File: src/rtl/sprite_collision_unit.sv
// Per-frame sprite collision detector: accumulates pairwise sprite overlaps over a frame
// and publishes a latched pair vector, first-hit position, hit count and irq at each frame strobe.
module sprite_collision_unit #(
  parameter int N_SPRITES    = 4,
  parameter int SCREEN_CORDW = 16,
  parameter int CNTW         = 12,
  parameter int STICKY       = 0,
  localparam int NPAIRS      = N_SPRITES * (N_SPRITES - 1) / 2
) (
  input  logic                    clk_pix,
  input  logic                    rst,
  input  logic                    frame,
  input  logic                    de,
  input  logic [SCREEN_CORDW-1:0] screen_x,
  input  logic [SCREEN_CORDW-1:0] screen_y,
  input  logic [N_SPRITES-1:0]    drawing,
  input  logic [NPAIRS-1:0]       pair_mask,
  input  logic                    clear,
  output logic [NPAIRS-1:0]       collisions,
  output logic                    any_collision,
  output logic [SCREEN_CORDW-1:0] first_x,
  output logic [SCREEN_CORDW-1:0] first_y,
  output logic                    first_valid,
  output logic [CNTW-1:0]         hit_count,
  output logic                    irq
);

  logic [NPAIRS-1:0]       hit;
  logic                    hit_any;

  logic [NPAIRS-1:0]       acc_pairs;
  logic [CNTW-1:0]         acc_count;
  logic                    acc_valid;
  logic [SCREEN_CORDW-1:0] acc_x;
  logic [SCREEN_CORDW-1:0] acc_y;

  logic [CNTW-1:0]         acc_count_inc;
  logic [CNTW:0]           sticky_sum;
  logic [CNTW-1:0]         sticky_count;

  // Pair k = (i,j), i<j, enumerated i-major.
  for (genvar i = 0; i < N_SPRITES; i++) begin : g_row
    for (genvar j = i + 1; j < N_SPRITES; j++) begin : g_col
      localparam int K = i * N_SPRITES - i * (i + 1) / 2 + j - i - 1;
      assign hit[K] = de & drawing[i] & drawing[j] & pair_mask[K];
    end
  end

  assign hit_any       = |hit;
  assign any_collision = |collisions;

  assign acc_count_inc = (acc_count == {CNTW{1'b1}}) ? acc_count : acc_count + 1'b1;
  assign sticky_sum    = {1'b0, hit_count} + {1'b0, acc_count};
  assign sticky_count  = sticky_sum[CNTW] ? {CNTW{1'b1}} : sticky_sum[CNTW-1:0];

  always_ff @(posedge clk_pix) begin
    if (rst) begin
      acc_pairs   <= '0;
      acc_count   <= '0;
      acc_valid   <= 1'b0;
      acc_x       <= '0;
      acc_y       <= '0;
      collisions  <= '0;
      hit_count   <= '0;
      first_x     <= '0;
      first_y     <= '0;
      first_valid <= 1'b0;
      irq         <= 1'b0;
    end else begin
      // The strobe cycle's own pixel seeds the new frame rather than being dropped.
      if (frame) begin
        acc_pairs <= hit;
        acc_count <= {{(CNTW-1){1'b0}}, hit_any};
        acc_valid <= hit_any;
        acc_x     <= hit_any ? screen_x : '0;
        acc_y     <= hit_any ? screen_y : '0;
      end else begin
        acc_pairs <= acc_pairs | hit;
        if (hit_any) begin
          acc_count <= acc_count_inc;
        end
        if (hit_any && !acc_valid) begin
          acc_valid <= 1'b1;
          acc_x     <= screen_x;
          acc_y     <= screen_y;
        end
      end

      irq <= frame & (|acc_pairs);

      if (frame) begin
        // A clear coinciding with the strobe drops history but keeps the finished frame.
        if (STICKY == 0 || clear) begin
          collisions  <= acc_pairs;
          hit_count   <= acc_count;
          first_x     <= acc_x;
          first_y     <= acc_y;
          first_valid <= acc_valid;
        end else begin
          collisions <= collisions | acc_pairs;
          hit_count  <= sticky_count;
          if (!first_valid && acc_valid) begin
            first_x     <= acc_x;
            first_y     <= acc_y;
            first_valid <= 1'b1;
          end
        end
      end else if (clear) begin
        collisions  <= '0;
        hit_count   <= '0;
        first_x     <= '0;
        first_y     <= '0;
        first_valid <= 1'b0;
      end
    end
  end

endmodule

File: config.mk
export PLATFORM = asap7
export DESIGN_NAME = sprite_collision_unit
export DESIGN_NICKNAME = d
export VERILOG_FILES = /design/src/rtl/sprite_collision_unit.sv
export SDC_FILE = /design/constraint.sdc
export NUM_CORES = 1
export LEC_CHECK = 0
export ABC_AREA = 1
export BUFFER_PORTS_ARGS = -buffer_cell BUFx2_ASAP7_75t_R
export CAP_MARGIN = 20
export CORE_ASPECT_RATIO = 1.5
export CORE_MARGIN = 1
export CORE_UTILIZATION = 60
export CORNER = TC
export DETAILED_ROUTE_END_ITERATION = 10
export PLACE_DENSITY_LB_ADDON = 0.1
export SYNTH_ARGS = -nofsm -noshare
export SYNTH_HDL_FRONTEND = slang
export SYNTH_SLANG_ARGS = --single-unit
export TNS_END_PERCENT = 50
File: constraint.sdc
# times in ps, capacitances in fF
create_clock -name clk_pix -period 540 [get_ports clk_pix]
set_input_delay 135 -clock clk_pix [delete_from_list [all_inputs] [get_ports clk_pix]]
set_output_delay 135 -clock clk_pix [all_outputs]
set_load 1 [all_outputs]
==> results of run 1 <==
==> area by class of cell <==
cell class | instances | area, µm² | share of cell area, %
repair buffers | 102 | 7.480 | 10.14
flip-flops and latches | 103 | 30.03 | 40.73
inverters | 109 | 4.797 | 6.505
clock inverters | 2 | 0.2624 | 0.3559
clock buffers | 14 | 2.187 | 2.966
well taps | 92 | 2.683 | 3.638
multi-input cells | 246 | 26.30 | 35.67
==> routing by layer <==
layer	vias to the layer above	global-route usage, %	part of all wire, %
M2	2201	17.65	33
M4	73	2.655	9.5
M6	0	0	0
M3	241	19.75	51
M5	0	4.779	6.0
M1	1731	-	-
M7	-	0	0
==> power by group <==
| group | internal, mW | switching [mW] | total [mW] |
|---|---|---|---|
| logic | 0.0171 | 0.0338 | 0.0509 |
| clock network | 0.0828 | 0.0772 | 0.160 |
| registers | 0.234 | 0.00225 | 0.236 |
==> worst max-delay path: cells and delay by family <==
family                 cells  cell delay, ps
AO/OA/AOI/OAI              1              49
buffers and inverters      3             138
AND/OR/NAND/NOR            2              97
==> cell families (layout without fill, tap and decap cells) <==
| kind of cell | Yosys count | in the layout | share of synthesized area (%) |
|---|---|---|---|
| simple gates | 128 | 128 | 19.59 |
| buf+inv | 139 | 227 | 12.08 |
| compound gates | 117 | 117 | 21.19 |
| flops | 103 | 103 | 46.88 |
| xor+xnor | 1 | 1 | 0.2503 |
==> cells in the final DEF, fill, tap and decap left out, types with 3 or more instances in the layout <==
| cell type | instances |
|---|---|
| INVx1_ASAP7_75t_R | 107 |
| DFFHQNx1_ASAP7_75t_R | 103 |
| BUFx2_ASAP7_75t_R | 100 |
| NAND2x1_ASAP7_75t_R | 80 |
| AO32x1_ASAP7_75t_R | 51 |
| AOI21x1_ASAP7_75t_R | 42 |
| NOR2x1_ASAP7_75t_R | 23 |
| OA21x2_ASAP7_75t_R | 9 |
| BUFx4_ASAP7_75t_R | 9 |
| OAI21x1_ASAP7_75t_R | 8 |
| NOR2x2_ASAP7_75t_R | 6 |
| NAND2x2_ASAP7_75t_R | 6 |
| AO22x1_ASAP7_75t_R | 6 |
| OR3x1_ASAP7_75t_R | 4 |
| BUFx3_ASAP7_75t_R | 3 |
==> worst min-delay path by stage <==
stage,end,slack (ps),depth (start not counted)
after floorplan,acc_count[9],57,1
after global placement,acc_count[9],59,1
after detailed placement,acc_count[9],60,1
after CTS,acc_count[9],59,1
after global routing,acc_count[9],60,1
final,acc_count[9],59,1
==> sequential cells by signal, summed over array words and instances, names as in the netlist, 6 cells and up <==
register / flops
collisions: 6
first_x: 16
acc_x: 16
hit_count: 12
first_y: 16
acc_pairs: 6
acc_y: 16
acc_count: 12
==> per-stage QoR <==
step	hold WS (ps)	area [µm²]	utilization, %	power, mW	setup WS [ps]
finish	58.68	73.75	70.94	0.4468	161.7
global placement	58.61	71.30	68.58	0.2965	107.2
detailed placement	60.11	71.30	68.58	0.2970	104.3
global route	59.91	73.75	70.94	0.4562	155.1
CTS	59.45	73.75	70.94	0.4480	174.2
floorplan	56.58	64.06	-	0.2896	224.2
==> report_table.html, run 1 <==
<table>
<tr><th>Metric</th><th>Value</th></tr>
<tr><th colspan="2">Routing</th></tr>
<tr><td>Routed M2 length</td><td>378 µm</td></tr>
<tr><td>M3 WL post-DR</td><td>586 µm</td></tr>
<tr><td>Final routed wire length divided by cell count</td><td>1.711 µm</td></tr>
<tr><td>Total wire length after detailed routing</td><td>1143 µm</td></tr>
<tr><td>Number of routed nets with antenna violations</td><td>0</td></tr>
<tr><td>First-iteration detailed-routing DRC count</td><td>124</td></tr>
<tr><td>Drt drc</td><td>0</td></tr>
<tr><td>Routed via count</td><td>4,246</td></tr>
<tr><td>Mean number of vias per cell</td><td>6.356</td></tr>
<tr><td>Length of the first detailed-routing pass in iterations</td><td>4</td></tr>
<tr><td>Routed wire length on M4</td><td>109 µm</td></tr>
<tr><th colspan="2">Floorplanning</th></tr>
<tr><td>Initial core utilization</td><td>61.63%</td></tr>
<tr><td>Horizontal die dimension</td><td>10.44 µm</td></tr>
<tr><td>Number of I/O pins</td><td>100</td></tr>
<tr><td>Die area</td><td>152.9 µm²</td></tr>
<tr><td>Row cnt</td><td>46</td></tr>
<tr><td>Vertical extent of the die</td><td>14.65 µm</td></tr>
<tr><td>Core box area</td><td>104.0 µm²</td></tr>
<tr><th colspan="2">STA</th></tr>
<tr><td>Fmax</td><td>2644 MHz</td></tr>
<tr><td>Max_slew headroom</td><td>40.93%</td></tr>
<tr><td>Count of endpoints failing hold in the final timing report</td><td>0</td></tr>
<tr><td>Max-slew violations</td><td>0</td></tr>
<tr><td>Part of the cycle the worst path needs</td><td>70.05%</td></tr>
<tr><td>Setup violators final</td><td>0</td></tr>
<tr><td>Unrepaired setup endpoints after global routing</td><td>no</td></tr>
<tr><td>Worst-case clock skew</td><td>5.306 ps</td></tr>
<tr><td>Slew at the pin with the worst max-slew slack</td><td>189.0 ps</td></tr>
<tr><td>Setup TNS</td><td>0 ps</td></tr>
<tr><td>Final critical-path required period</td><td>378.3 ps</td></tr>
<tr><th colspan="2">Clock tree</th></tr>
<tr><td>Clock sinks</td><td>103</td></tr>
<tr><td>Max clock buf depth</td><td>2</td></tr>
<tr><td>Insertion delay of the later-clocked pin in the worst-skew pair</td><td>67 ps</td></tr>
<tr><td>Number of hold buffers added after cts</td><td>0</td></tr>
<tr><td>Clock input transition at the sequential cells of the worst setup and hold paths</td><td>31 ps</td></tr>
<tr><td>CTS tree</td><td>done</td></tr>
<tr><td>Number of buffers inserted to repair setup after CTS</td><td>0</td></tr>
<tr><td>Cell at the root of the clock tree</td><td>BUFx4_ASAP7_75t_R</td></tr>
<tr><td>H-tree depth reported by CTS</td><td>3</td></tr>
<tr><td>Number of buffers created by CTS</td><td>9</td></tr>
<tr><td>Total of cells resized after clock tree synthesis</td><td>0</td></tr>
<tr><th colspan="2">Worst setup path</th></tr>
<tr><td>Critical-path cell with the highest stage delay</td><td>NOR2x2_ASAP7_75t_R</td></tr>
<tr><td>Crit start category</td><td>input pin</td></tr>
<tr><td>Launch point of the worst reg-to-reg path</td><td>acc_count[0]</td></tr>
<tr><td>Required arrival time at the worst endpoint</td><td>601 ps</td></tr>
<tr><td>Critical Path End</td><td>first_x[11]</td></tr>
<tr><td>Register-to-Register Path Depth</td><td>8</td></tr>
<tr><td>Slack of the worst reg-to-reg path</td><td>255 ps</td></tr>
<tr><td>Worst EP arrival</td><td>439 ps</td></tr>
<tr><td>Endpoint kind of the worst setup timing path</td><td>flip-flop</td></tr>
<tr><td>Worst setup path startpoint</td><td>frame</td></tr>
<tr><td>CP Cell Sequence</td><td>BUFx2 -&gt; NOR2x2 -&gt; INVx2 -&gt; NOR2x1 -&gt; BUFx3 -&gt; AO32x1</td></tr>
<tr><td>Worst r2r dst</td><td>acc_count[1]</td></tr>
<tr><td>CP Class</td><td>in2reg</td></tr>
<tr><td>Delay contributed by the slowest stage of the critical path</td><td>70 ps</td></tr>
<tr><td>Maximum net fanout on the critical path</td><td>46</td></tr>
<tr><th colspan="2">Placed design</th></tr>
<tr><td>Quantity of I/O buffers inserted on ports</td><td>99</td></tr>
<tr><td>DP HPWL</td><td>824.7 µm</td></tr>
<tr><td>Final estimated routing congestion in global placement</td><td>0.5455</td></tr>
<tr><td>Number of placed instances with taps included</td><td>652</td></tr>
<tr><th colspan="2">Cells and area</th></tr>
<tr><td>Filler cells</td><td>556</td></tr>
<tr><td>Layout Area Growth over Synthesis</td><td>15.11%</td></tr>
<tr><td>Non-filler instance count after layout</td><td>668</td></tr>
<tr><td>Share of layout cells above drive strength 1</td><td>25.35%</td></tr>
<tr><td>Number of nets at the end of the flow</td><td>618</td></tr>
<tr><td>Ant. Diodes</td><td>0</td></tr>
<tr><th colspan="2">Run</th></tr>
<tr><td>Max-capacitance violation count</td><td>0</td></tr>
<tr><th colspan="2">Global routing</th></tr>
<tr><td>Pin count of the biggest net entering global routing</td><td>60</td></tr>
<tr><td>Via count of the first global-routing pass</td><td>4,136</td></tr>
<tr><td>Total grt overflow</td><td>0</td></tr>
<tr><td>Total global-route track usage</td><td>9.205%</td></tr>
<tr><td>Global-route wire length before repair</td><td>1822 µm</td></tr>
<tr><th colspan="2">Synthesis</th></tr>
<tr><td>Unique masters post-synth</td><td>26</td></tr>
<tr><td>Average footprint of a synthesized cell</td><td>0.1313 µm²</td></tr>
<tr><td>Proportion of synthesized flip-flops having asynchronous set or reset</td><td>0%</td></tr>
<tr><td>Proportion of synthesized chip area in sequential cells</td><td>46.88%</td></tr>
<tr><td>Warning count from the yosys run</td><td>1</td></tr>
<tr><td>Commonest cells post-synth</td><td>INVx1_ASAP7_75t_R, DFFHQNx1_ASAP7_75t_R, NAND2x1_ASAP7_75t_R</td></tr>
<tr><td>Flip-flop and latch count after synthesis</td><td>103</td></tr>
<tr><td>Synth Flop Type</td><td>DFFHQNx1_ASAP7_75t_R</td></tr>
<tr><td>Number of instances in the synthesized netlist</td><td>488</td></tr>
<tr><td>Largest cells by area after synthesis</td><td>DFFHQNx1_ASAP7_75t_R, NAND2x1_ASAP7_75t_R, AO32x1_ASAP7_75t_R</td></tr>
<tr><td>Net Count, Synth</td><td>535</td></tr>
<tr><td>Synth area leader</td><td>DFFHQNx1_ASAP7_75t_R</td></tr>
<tr><td>Netlist area before placement</td><td>64.07 µm²</td></tr>
<tr><td>Cell with the most instances after synthesis</td><td>INVx1_ASAP7_75t_R</td></tr>
<tr><td>Proportion of netlist area held by the largest area contributor</td><td>46.88%</td></tr>
<tr><th colspan="2">Power</th></tr>
<tr><td>Largest voltage drop on the vdd net</td><td>2492 µV</td></tr>
<tr><td>Pwr per Cell Area</td><td>6059 nW/µm²</td></tr>
<tr><td>Static Leak</td><td>62.58 nW</td></tr>
<tr><th colspan="2">Hold path</th></tr>
<tr><td>Path type of the worst min-delay path</td><td>reg2reg</td></tr>
<tr><td>Hold wc startpoint</td><td>acc_count[9]</td></tr>
<tr><th colspan="2">Run status</th></tr>
<tr><td>Run status</td><td>completed</td></tr>
</table>
Note: power is estimated with default switching activity, not from simulation.
==> run 2: changes to the inputs <==
--- a/config.mk
+++ b/config.mk
@@ -10,7 +10,7 @@
 export CAP_MARGIN = 20
 export CORE_ASPECT_RATIO = 1.5
 export CORE_MARGIN = 1
-export CORE_UTILIZATION = 60
+export CORE_UTILIZATION = 56
 export CORNER = TC
 export DETAILED_ROUTE_END_ITERATION = 10
 export PLACE_DENSITY_LB_ADDON = 0.1
==> constraint.sdc (replaced) <==
# times in ps, capacitances in fF
create_clock -name clk_pix -period 390 [get_ports clk_pix]
set_input_delay 97.5 -clock clk_pix [delete_from_list [all_inputs] [get_ports clk_pix]]
set_output_delay 97.5 -clock clk_pix [all_outputs]
set_load 1 [all_outputs]
==> report_table.html, run 2 (synthesis results as in run 1) <==
<table>
<tr><th>Metric</th><th>Value</th></tr>
<tr><th colspan="2">Run status</th></tr>
<tr><td>Run status</td><td>completed</td></tr>
<tr><th colspan="2">STA</th></tr>
<tr><td>Unrepaired setup endpoints after global routing</td><td>no</td></tr>
<tr><td>Count of endpoints failing hold in the final timing report</td><td>0</td></tr>
<tr><td>Final critical-path required period</td><td>322.8 ps</td></tr>
<tr><td>Fmax</td><td>3098 MHz</td></tr>
<tr><td>Setup TNS</td><td>0 ps</td></tr>
<tr><td>Setup violators final</td><td>0</td></tr>
<tr><td>Part of the cycle the worst path needs</td><td>82.76%</td></tr>
<tr><td>Slew at the pin with the worst max-slew slack</td><td>183.2 ps</td></tr>
<tr><td>Worst-case clock skew</td><td>4.577 ps</td></tr>
<tr><td>Max_slew headroom</td><td>42.75%</td></tr>
<tr><td>Max-slew violations</td><td>0</td></tr>
<tr><th colspan="2">Clock tree</th></tr>
<tr><td>Total of cells resized after clock tree synthesis</td><td>0</td></tr>
<tr><td>Number of hold buffers added after cts</td><td>0</td></tr>
<tr><td>Number of buffers inserted to repair setup after CTS</td><td>0</td></tr>
<tr><td>H-tree depth reported by CTS</td><td>3</td></tr>
<tr><td>Insertion delay of the later-clocked pin in the worst-skew pair</td><td>66 ps</td></tr>
<tr><td>Clock sinks</td><td>103</td></tr>
<tr><td>Cell at the root of the clock tree</td><td>BUFx4_ASAP7_75t_R</td></tr>
<tr><td>Max clock buf depth</td><td>2</td></tr>
<tr><td>Number of buffers created by CTS</td><td>9</td></tr>
<tr><td>Clock input transition at the sequential cells of the worst setup and hold paths</td><td>30 ps</td></tr>
<tr><td>CTS tree</td><td>done</td></tr>
<tr><th colspan="2">Routing</th></tr>
<tr><td>Length of the first detailed-routing pass in iterations</td><td>4</td></tr>
<tr><td>Routed via count</td><td>4,265</td></tr>
<tr><td>First-iteration detailed-routing DRC count</td><td>111</td></tr>
<tr><td>Final routed wire length divided by cell count</td><td>1.714 µm</td></tr>
<tr><td>Drt drc</td><td>0</td></tr>
<tr><td>Total wire length after detailed routing</td><td>1159 µm</td></tr>
<tr><td>Number of routed nets with antenna violations</td><td>0</td></tr>
<tr><td>Mean number of vias per cell</td><td>6.309</td></tr>
<tr><th colspan="2">Worst setup path</th></tr>
<tr><td>Worst r2r dst</td><td>acc_count[1]</td></tr>
<tr><td>Launch point of the worst reg-to-reg path</td><td>acc_count[0]</td></tr>
<tr><td>Slack of the worst reg-to-reg path</td><td>105 ps</td></tr>
<tr><td>Maximum net fanout on the critical path</td><td>3</td></tr>
<tr><td>Crit. path cell count</td><td>4</td></tr>
<tr><td>Register-to-Register Path Depth</td><td>8</td></tr>
<tr><td>Worst setup path startpoint</td><td>collisions[4]</td></tr>
<tr><td>CP Class</td><td>reg2out</td></tr>
<tr><td>Endpoint kind of the worst setup timing path</td><td>output pin</td></tr>
<tr><td>Required arrival time at the worst endpoint</td><td>293 ps</td></tr>
<tr><td>Critical Path End</td><td>any_collision</td></tr>
<tr><td>CP Cell Sequence</td><td>INVx1 -&gt; OR4x1 -&gt; OR3x1 -&gt; BUFx2</td></tr>
<tr><td>Cell family with the largest share of critical-path delay</td><td>simple AND/OR/NAND/NOR gates</td></tr>
<tr><td>Crit start category</td><td>flip-flop</td></tr>
<tr><td>Worst EP arrival</td><td>225 ps</td></tr>
<tr><td>Delay contributed by the slowest stage of the critical path</td><td>54 ps</td></tr>
<tr><td>Critical-path cell with the highest stage delay</td><td>DFFHQNx1_ASAP7_75t_R</td></tr>
<tr><td>Buffers plus inverters on the worst setup path</td><td>2</td></tr>
<tr><th colspan="2">Placed design</th></tr>
<tr><td>Post-placement cell area</td><td>71.97 µm²</td></tr>
<tr><td>DP HPWL</td><td>835.5 µm</td></tr>
<tr><td>Final estimated routing congestion in global placement</td><td>0.5259</td></tr>
<tr><td>Quantity of I/O buffers inserted on ports</td><td>99</td></tr>
<tr><th colspan="2">Cells and area</th></tr>
<tr><td>Ant. Diodes</td><td>0</td></tr>
<tr><td>Most used cells in the layout excluding fill and tap cells</td><td>INVx1_ASAP7_75t_R, DFFHQNx1_ASAP7_75t_R, BUFx2_ASAP7_75t_R</td></tr>
<tr><td>Share of layout cells above drive strength 1</td><td>25.86%</td></tr>
<tr><td>Most common cell after layout, fill and taps aside</td><td>INVx1_ASAP7_75t_R</td></tr>
<tr><td>Final instance area</td><td>73.98 µm²</td></tr>
<tr><td>Layout Area Growth over Synthesis</td><td>15.47%</td></tr>
<tr><td>Number of nets at the end of the flow</td><td>623</td></tr>
<tr><td>Filler cells</td><td>643</td></tr>
<tr><th colspan="2">Floorplanning</th></tr>
<tr><td>Horizontal die dimension</td><td>10.73 µm</td></tr>
<tr><td>Die area</td><td>162.1 µm²</td></tr>
<tr><td>Row cnt</td><td>48</td></tr>
<tr><td>Vertical extent of the die</td><td>15.10 µm</td></tr>
<tr><td>Core box area</td><td>112.7 µm²</td></tr>
<tr><td>Initial core utilization</td><td>56.86%</td></tr>
<tr><td>Number of I/O pins</td><td>100</td></tr>
<tr><th colspan="2">Power</th></tr>
<tr><td>Largest voltage drop on the vdd net</td><td>2345 µV</td></tr>
<tr><td>Post-route total power</td><td>594.7 µW</td></tr>
<tr><td>Pwr per Cell Area</td><td>8038 nW/µm²</td></tr>
<tr><td>Static Leak</td><td>62.66 nW</td></tr>
<tr><th colspan="2">Run</th></tr>
<tr><td>Max-capacitance violation count</td><td>0</td></tr>
<tr><th colspan="2">Global routing</th></tr>
<tr><td>M4 GRT Util</td><td>2.883%</td></tr>
<tr><td>Global-route track usage on M3</td><td>19.21%</td></tr>
<tr><td>Total global-route track usage</td><td>9.205%</td></tr>
<tr><td>Pin count of the biggest net entering global routing</td><td>60</td></tr>
<tr><td>Total grt overflow</td><td>0</td></tr>
<tr><td>Via count of the first global-routing pass</td><td>4,353</td></tr>
<tr><td>M2 capacity usage during global routing</td><td>18.30%</td></tr>
<tr><td>Global-route wire length before repair</td><td>1915 µm</td></tr>
<tr><td>GRT busiest layer</td><td>M3</td></tr>
<tr><th colspan="2">Hold path</th></tr>
<tr><td>Path type of the worst min-delay path</td><td>in2reg</td></tr>
</table>
[run 2: metal layers]
metal  wire length, µm  vias up
M5                  63        0
M1                   -     1740
M6                   0        0
M4                 107       65
M3                 592      233
M2                 395     2227
M7                   0        -
[run 2: how the worst min path moves through the flow]
stage | startpoint | end | slack [ps] | depth (start not counted)
floorplan | acc_count[9] | acc_count[9] | 57 | 1
global placement | acc_count[9] | acc_count[9] | 58 | 1
detailed placement | acc_count[9] | acc_count[9] | 60 | 1
CTS | rst | acc_count[0] | 45 | 2
global route | rst | acc_count[0] | 43 | 2
finish | rst | acc_count[0] | 46 | 2
[run 2: worst register-to-register path, delay by kind of cell, from the launching register on]
kind,cells,stage delay [ps]
AOI/OAI and AO/OA,1,13
DFF,1,77
buffers and inverters,1,28
and+or+nand+nor,6,155
[run 2: area by class of cell]
| cell class | instances | area [µm²] | share of cell area [%] |
|---|---|---|---|
| clock buffers | 13 | 1.793 | 2.424 |
| clock inverters | 2 | 0.2187 | 0.2956 |
| inverters | 109 | 4.797 | 6.484 |
| multi-input cells | 246 | 26.30 | 35.55 |
| flip-flops and latches | 103 | 30.03 | 40.60 |
| well taps | 96 | 2.799 | 3.784 |
| repair buffers | 107 | 8.034 | 10.86 |
[run 2: where the power goes]
group,internal (mW),leakage (nW),switching [mW]
sequential,0.324,22.7,0.00313
clock,0.0908,2.65,0.105
combinational,0.0252,37.3,0.0472
total,0.440,62.7,0.155
[run 2: per-stage QoR]
step	setup slack (ps)	hold slack (ps)	utilization, %	cells
floorplan	111.7	56.58	-	488
global placement	59.58	58.37	63.87	661
detailed placement	56.38	59.87	63.87	661
CTS	65.00	45.01	65.66	676
global route	56.55	42.98	65.66	676
finish	67.23	45.66	65.66	676
==> run 3: changes to the inputs <==
==> constraint.sdc (replaced) <==
# times in ps, capacitances in fF
create_clock -name clk_pix -period 329 [get_ports clk_pix]
set_input_delay 82.25 -clock clk_pix [delete_from_list [all_inputs] [get_ports clk_pix]]
set_output_delay 82.25 -clock clk_pix [all_outputs]
set_load 1 [all_outputs]
==> report_table.html, run 3 (synthesis results as in run 1) <==
<table>
<tr><th>Metric</th><th>Value</th></tr>
<tr><th colspan="2">Run status</th></tr>
<tr><td>Run status</td><td>completed</td></tr>
<tr><th colspan="2">Clock tree</th></tr>
<tr><td>Number of hold buffers added after cts</td><td>0</td></tr>
<tr><td>H-tree depth reported by CTS</td><td>3</td></tr>
<tr><td>Clock input transition at the sequential cells of the worst setup and hold paths</td><td>30 ps</td></tr>
<tr><td>CTS tree</td><td>done</td></tr>
<tr><td>Clock sinks</td><td>103</td></tr>
<tr><td>Number of buffers created by CTS</td><td>9</td></tr>
<tr><td>Max clock buf depth</td><td>2</td></tr>
<tr><td>Cell at the root of the clock tree</td><td>BUFx4_ASAP7_75t_R</td></tr>
<tr><td>Total of cells resized after clock tree synthesis</td><td>0</td></tr>
<tr><td>Number of buffers inserted to repair setup after CTS</td><td>0</td></tr>
<tr><td>Insertion delay of the later-clocked pin in the worst-skew pair</td><td>66 ps</td></tr>
<tr><th colspan="2">Routing</th></tr>
<tr><td>Final routed wire length divided by cell count</td><td>1.684 µm</td></tr>
<tr><td>Number of routed nets with antenna violations</td><td>0</td></tr>
<tr><td>Total wire length after detailed routing</td><td>1145 µm</td></tr>
<tr><td>Routed via count</td><td>4,328</td></tr>
<tr><td>Length of the first detailed-routing pass in iterations</td><td>2</td></tr>
<tr><td>First-iteration detailed-routing DRC count</td><td>103</td></tr>
<tr><td>Drt drc</td><td>0</td></tr>
<tr><td>Mean number of vias per cell</td><td>6.365</td></tr>
<tr><th colspan="2">Cells and area</th></tr>
<tr><td>Sequential cell area</td><td>30.03 µm²</td></tr>
<tr><td>Layout Area Growth over Synthesis</td><td>15.66%</td></tr>
<tr><td>Most used cells in the layout excluding fill and tap cells</td><td>INVx1_ASAP7_75t_R, DFFHQNx1_ASAP7_75t_R, BUFx2_ASAP7_75t_R</td></tr>
<tr><td>Number of nets at the end of the flow</td><td>626</td></tr>
<tr><td>Share of layout cells above drive strength 1</td><td>26.37%</td></tr>
<tr><td>Filler cells</td><td>665</td></tr>
<tr><td>Most common cell after layout, fill and taps aside</td><td>INVx1_ASAP7_75t_R</td></tr>
<tr><td>Multi-input combinational cell area</td><td>26.30 µm²</td></tr>
<tr><td>Ant. Diodes</td><td>0</td></tr>
<tr><th colspan="2">STA</th></tr>
<tr><td>Setup violators final</td><td>0</td></tr>
<tr><td>Max_slew headroom</td><td>56.06%</td></tr>
<tr><td>Part of the cycle the worst path needs</td><td>93.74%</td></tr>
<tr><td>Final critical-path required period</td><td>308.4 ps</td></tr>
<tr><td>Max-slew violations</td><td>0</td></tr>
<tr><td>Count of endpoints failing hold in the final timing report</td><td>0</td></tr>
<tr><td>Worst-case clock skew</td><td>4.636 ps</td></tr>
<tr><td>Slew at the pin with the worst max-slew slack</td><td>140.6 ps</td></tr>
<tr><td>Unrepaired setup endpoints after global routing</td><td>no</td></tr>
<tr><td>Fmax</td><td>3242 MHz</td></tr>
<tr><td>Setup TNS</td><td>0 ps</td></tr>
<tr><th colspan="2">Floorplanning</th></tr>
<tr><td>Die area</td><td>162.1 µm²</td></tr>
<tr><td>Row cnt</td><td>48</td></tr>
<tr><td>Initial core utilization</td><td>56.86%</td></tr>
<tr><td>Core box area</td><td>112.7 µm²</td></tr>
<tr><td>Number of I/O pins</td><td>100</td></tr>
<tr><td>Vertical extent of the die</td><td>15.10 µm</td></tr>
<tr><td>Horizontal die dimension</td><td>10.73 µm</td></tr>
<tr><th colspan="2">Global routing</th></tr>
<tr><td>Total grt overflow</td><td>0</td></tr>
<tr><td>Total global-route track usage</td><td>8.941%</td></tr>
<tr><td>Via count of the first global-routing pass</td><td>4,340</td></tr>
<tr><td>Global-route wire length before repair</td><td>1850 µm</td></tr>
<tr><td>Pin count of the biggest net entering global routing</td><td>33</td></tr>
<tr><th colspan="2">Hold path</th></tr>
<tr><td>Worst hold path cell count</td><td>2</td></tr>
<tr><td>Hold wc startpoint</td><td>rst</td></tr>
<tr><td>Path type of the worst min-delay path</td><td>in2reg</td></tr>
<tr><th colspan="2">Placed design</th></tr>
<tr><td>Quantity of I/O buffers inserted on ports</td><td>99</td></tr>
<tr><td>DP HPWL</td><td>852.6 µm</td></tr>
<tr><td>Final estimated routing congestion in global placement</td><td>0.5346</td></tr>
<tr><th colspan="2">Worst setup path</th></tr>
<tr><td>Maximum net fanout on the critical path</td><td>3</td></tr>
<tr><td>Crit start category</td><td>flip-flop</td></tr>
<tr><td>Endpoint kind of the worst setup timing path</td><td>output pin</td></tr>
<tr><td>Required arrival time at the worst endpoint</td><td>247 ps</td></tr>
<tr><td>Worst EP arrival</td><td>226 ps</td></tr>
<tr><td>Launch point of the worst reg-to-reg path</td><td>acc_count[0]</td></tr>
<tr><td>Register-to-Register Path Depth</td><td>8</td></tr>
<tr><td>Worst setup path startpoint</td><td>collisions[3]</td></tr>
<tr><td>CP Class</td><td>reg2out</td></tr>
<tr><th colspan="2">Power</th></tr>
<tr><td>Static Leak</td><td>62.70 nW</td></tr>
<tr><td>Largest voltage drop on the vdd net</td><td>2988 µV</td></tr>
<tr><td>Pwr per Cell Area</td><td>9199 nW/µm²</td></tr>
<tr><td>Post-route total power</td><td>681.6 µW</td></tr>
<tr><th colspan="2">Run</th></tr>
<tr><td>Max-capacitance violation count</td><td>0</td></tr>
</table>
-- run 3: cell count changes in the layout (fill, tap and decap cells not counted) --
cell / change
INVx6_ASAP7_75t_R: -1
BUFx4f_ASAP7_75t_R: +1
INVx3_ASAP7_75t_R: +1
BUFx10_ASAP7_75t_R: +1
BUFx24_ASAP7_75t_R: -1
BUFx3_ASAP7_75t_R: +2
INVx5_ASAP7_75t_R: +1
-- run 3: critical path, cell delays in order (launching register included) --
cell and delay, ps:
DFFHQNx1_ASAP7_75t_R 55, INVx1_ASAP7_75t_R 14, OR4x1_ASAP7_75t_R 40, OR3x1_ASAP7_75t_R 29, BUFx2_ASAP7_75t_R 21
-- run 3: final cells by class --
class / count / area share (%)
clock buffers: 13 / 1.987
clock inverters: 3 / 0.3739
inverters: 109 / 6.474
multi-input cells: 246 / 35.50
flip-flops and latches: 103 / 40.54
well taps: 96 / 3.778
repair buffers: 110 / 11.35
-- run 3: power by group --
part,total (mW),internal (mW),switching [mW]
registers,0.387,0.384,0.00374
logic,0.0873,0.0312,0.0560
clock network,0.207,0.0839,0.123
total,0.682,0.499,0.183
-- run 3: final timing paths --
check,slack (ps),end
setup / recovery,21,any_collision
hold / removal,32,acc_count[0]
setup reg to reg,43,acc_count[1]
hold reg to reg,59,acc_count[9]
-- run 3: metrics by stage --
stage               hold WS [ps]  setup WS, ps  util [%]  std cells  area, µm²
floorplan                  56.58         65.95         -        488      64.06
global placement           58.40         26.46     64.21        664      72.35
detailed placement         59.75         23.35     64.21        664      72.35
CTS                        30.23         19.18     65.76        680      74.10
global route               29.10         11.10     65.76        680      74.10
finish                     32.46         20.59     65.76        680      74.10
-- run 3: layer usage --
layer / up-vias / wire length [µm] / track usage (%)
M1: 1747 / - / -
M2: 2280 / 367 / 16.24
M3: 235 / 604 / 19.70
M4: 66 / 114 / 3.699
M5: 0 / 58 / 3.732
M6: 0 / 0 / 0
M7: - / 0 / 0
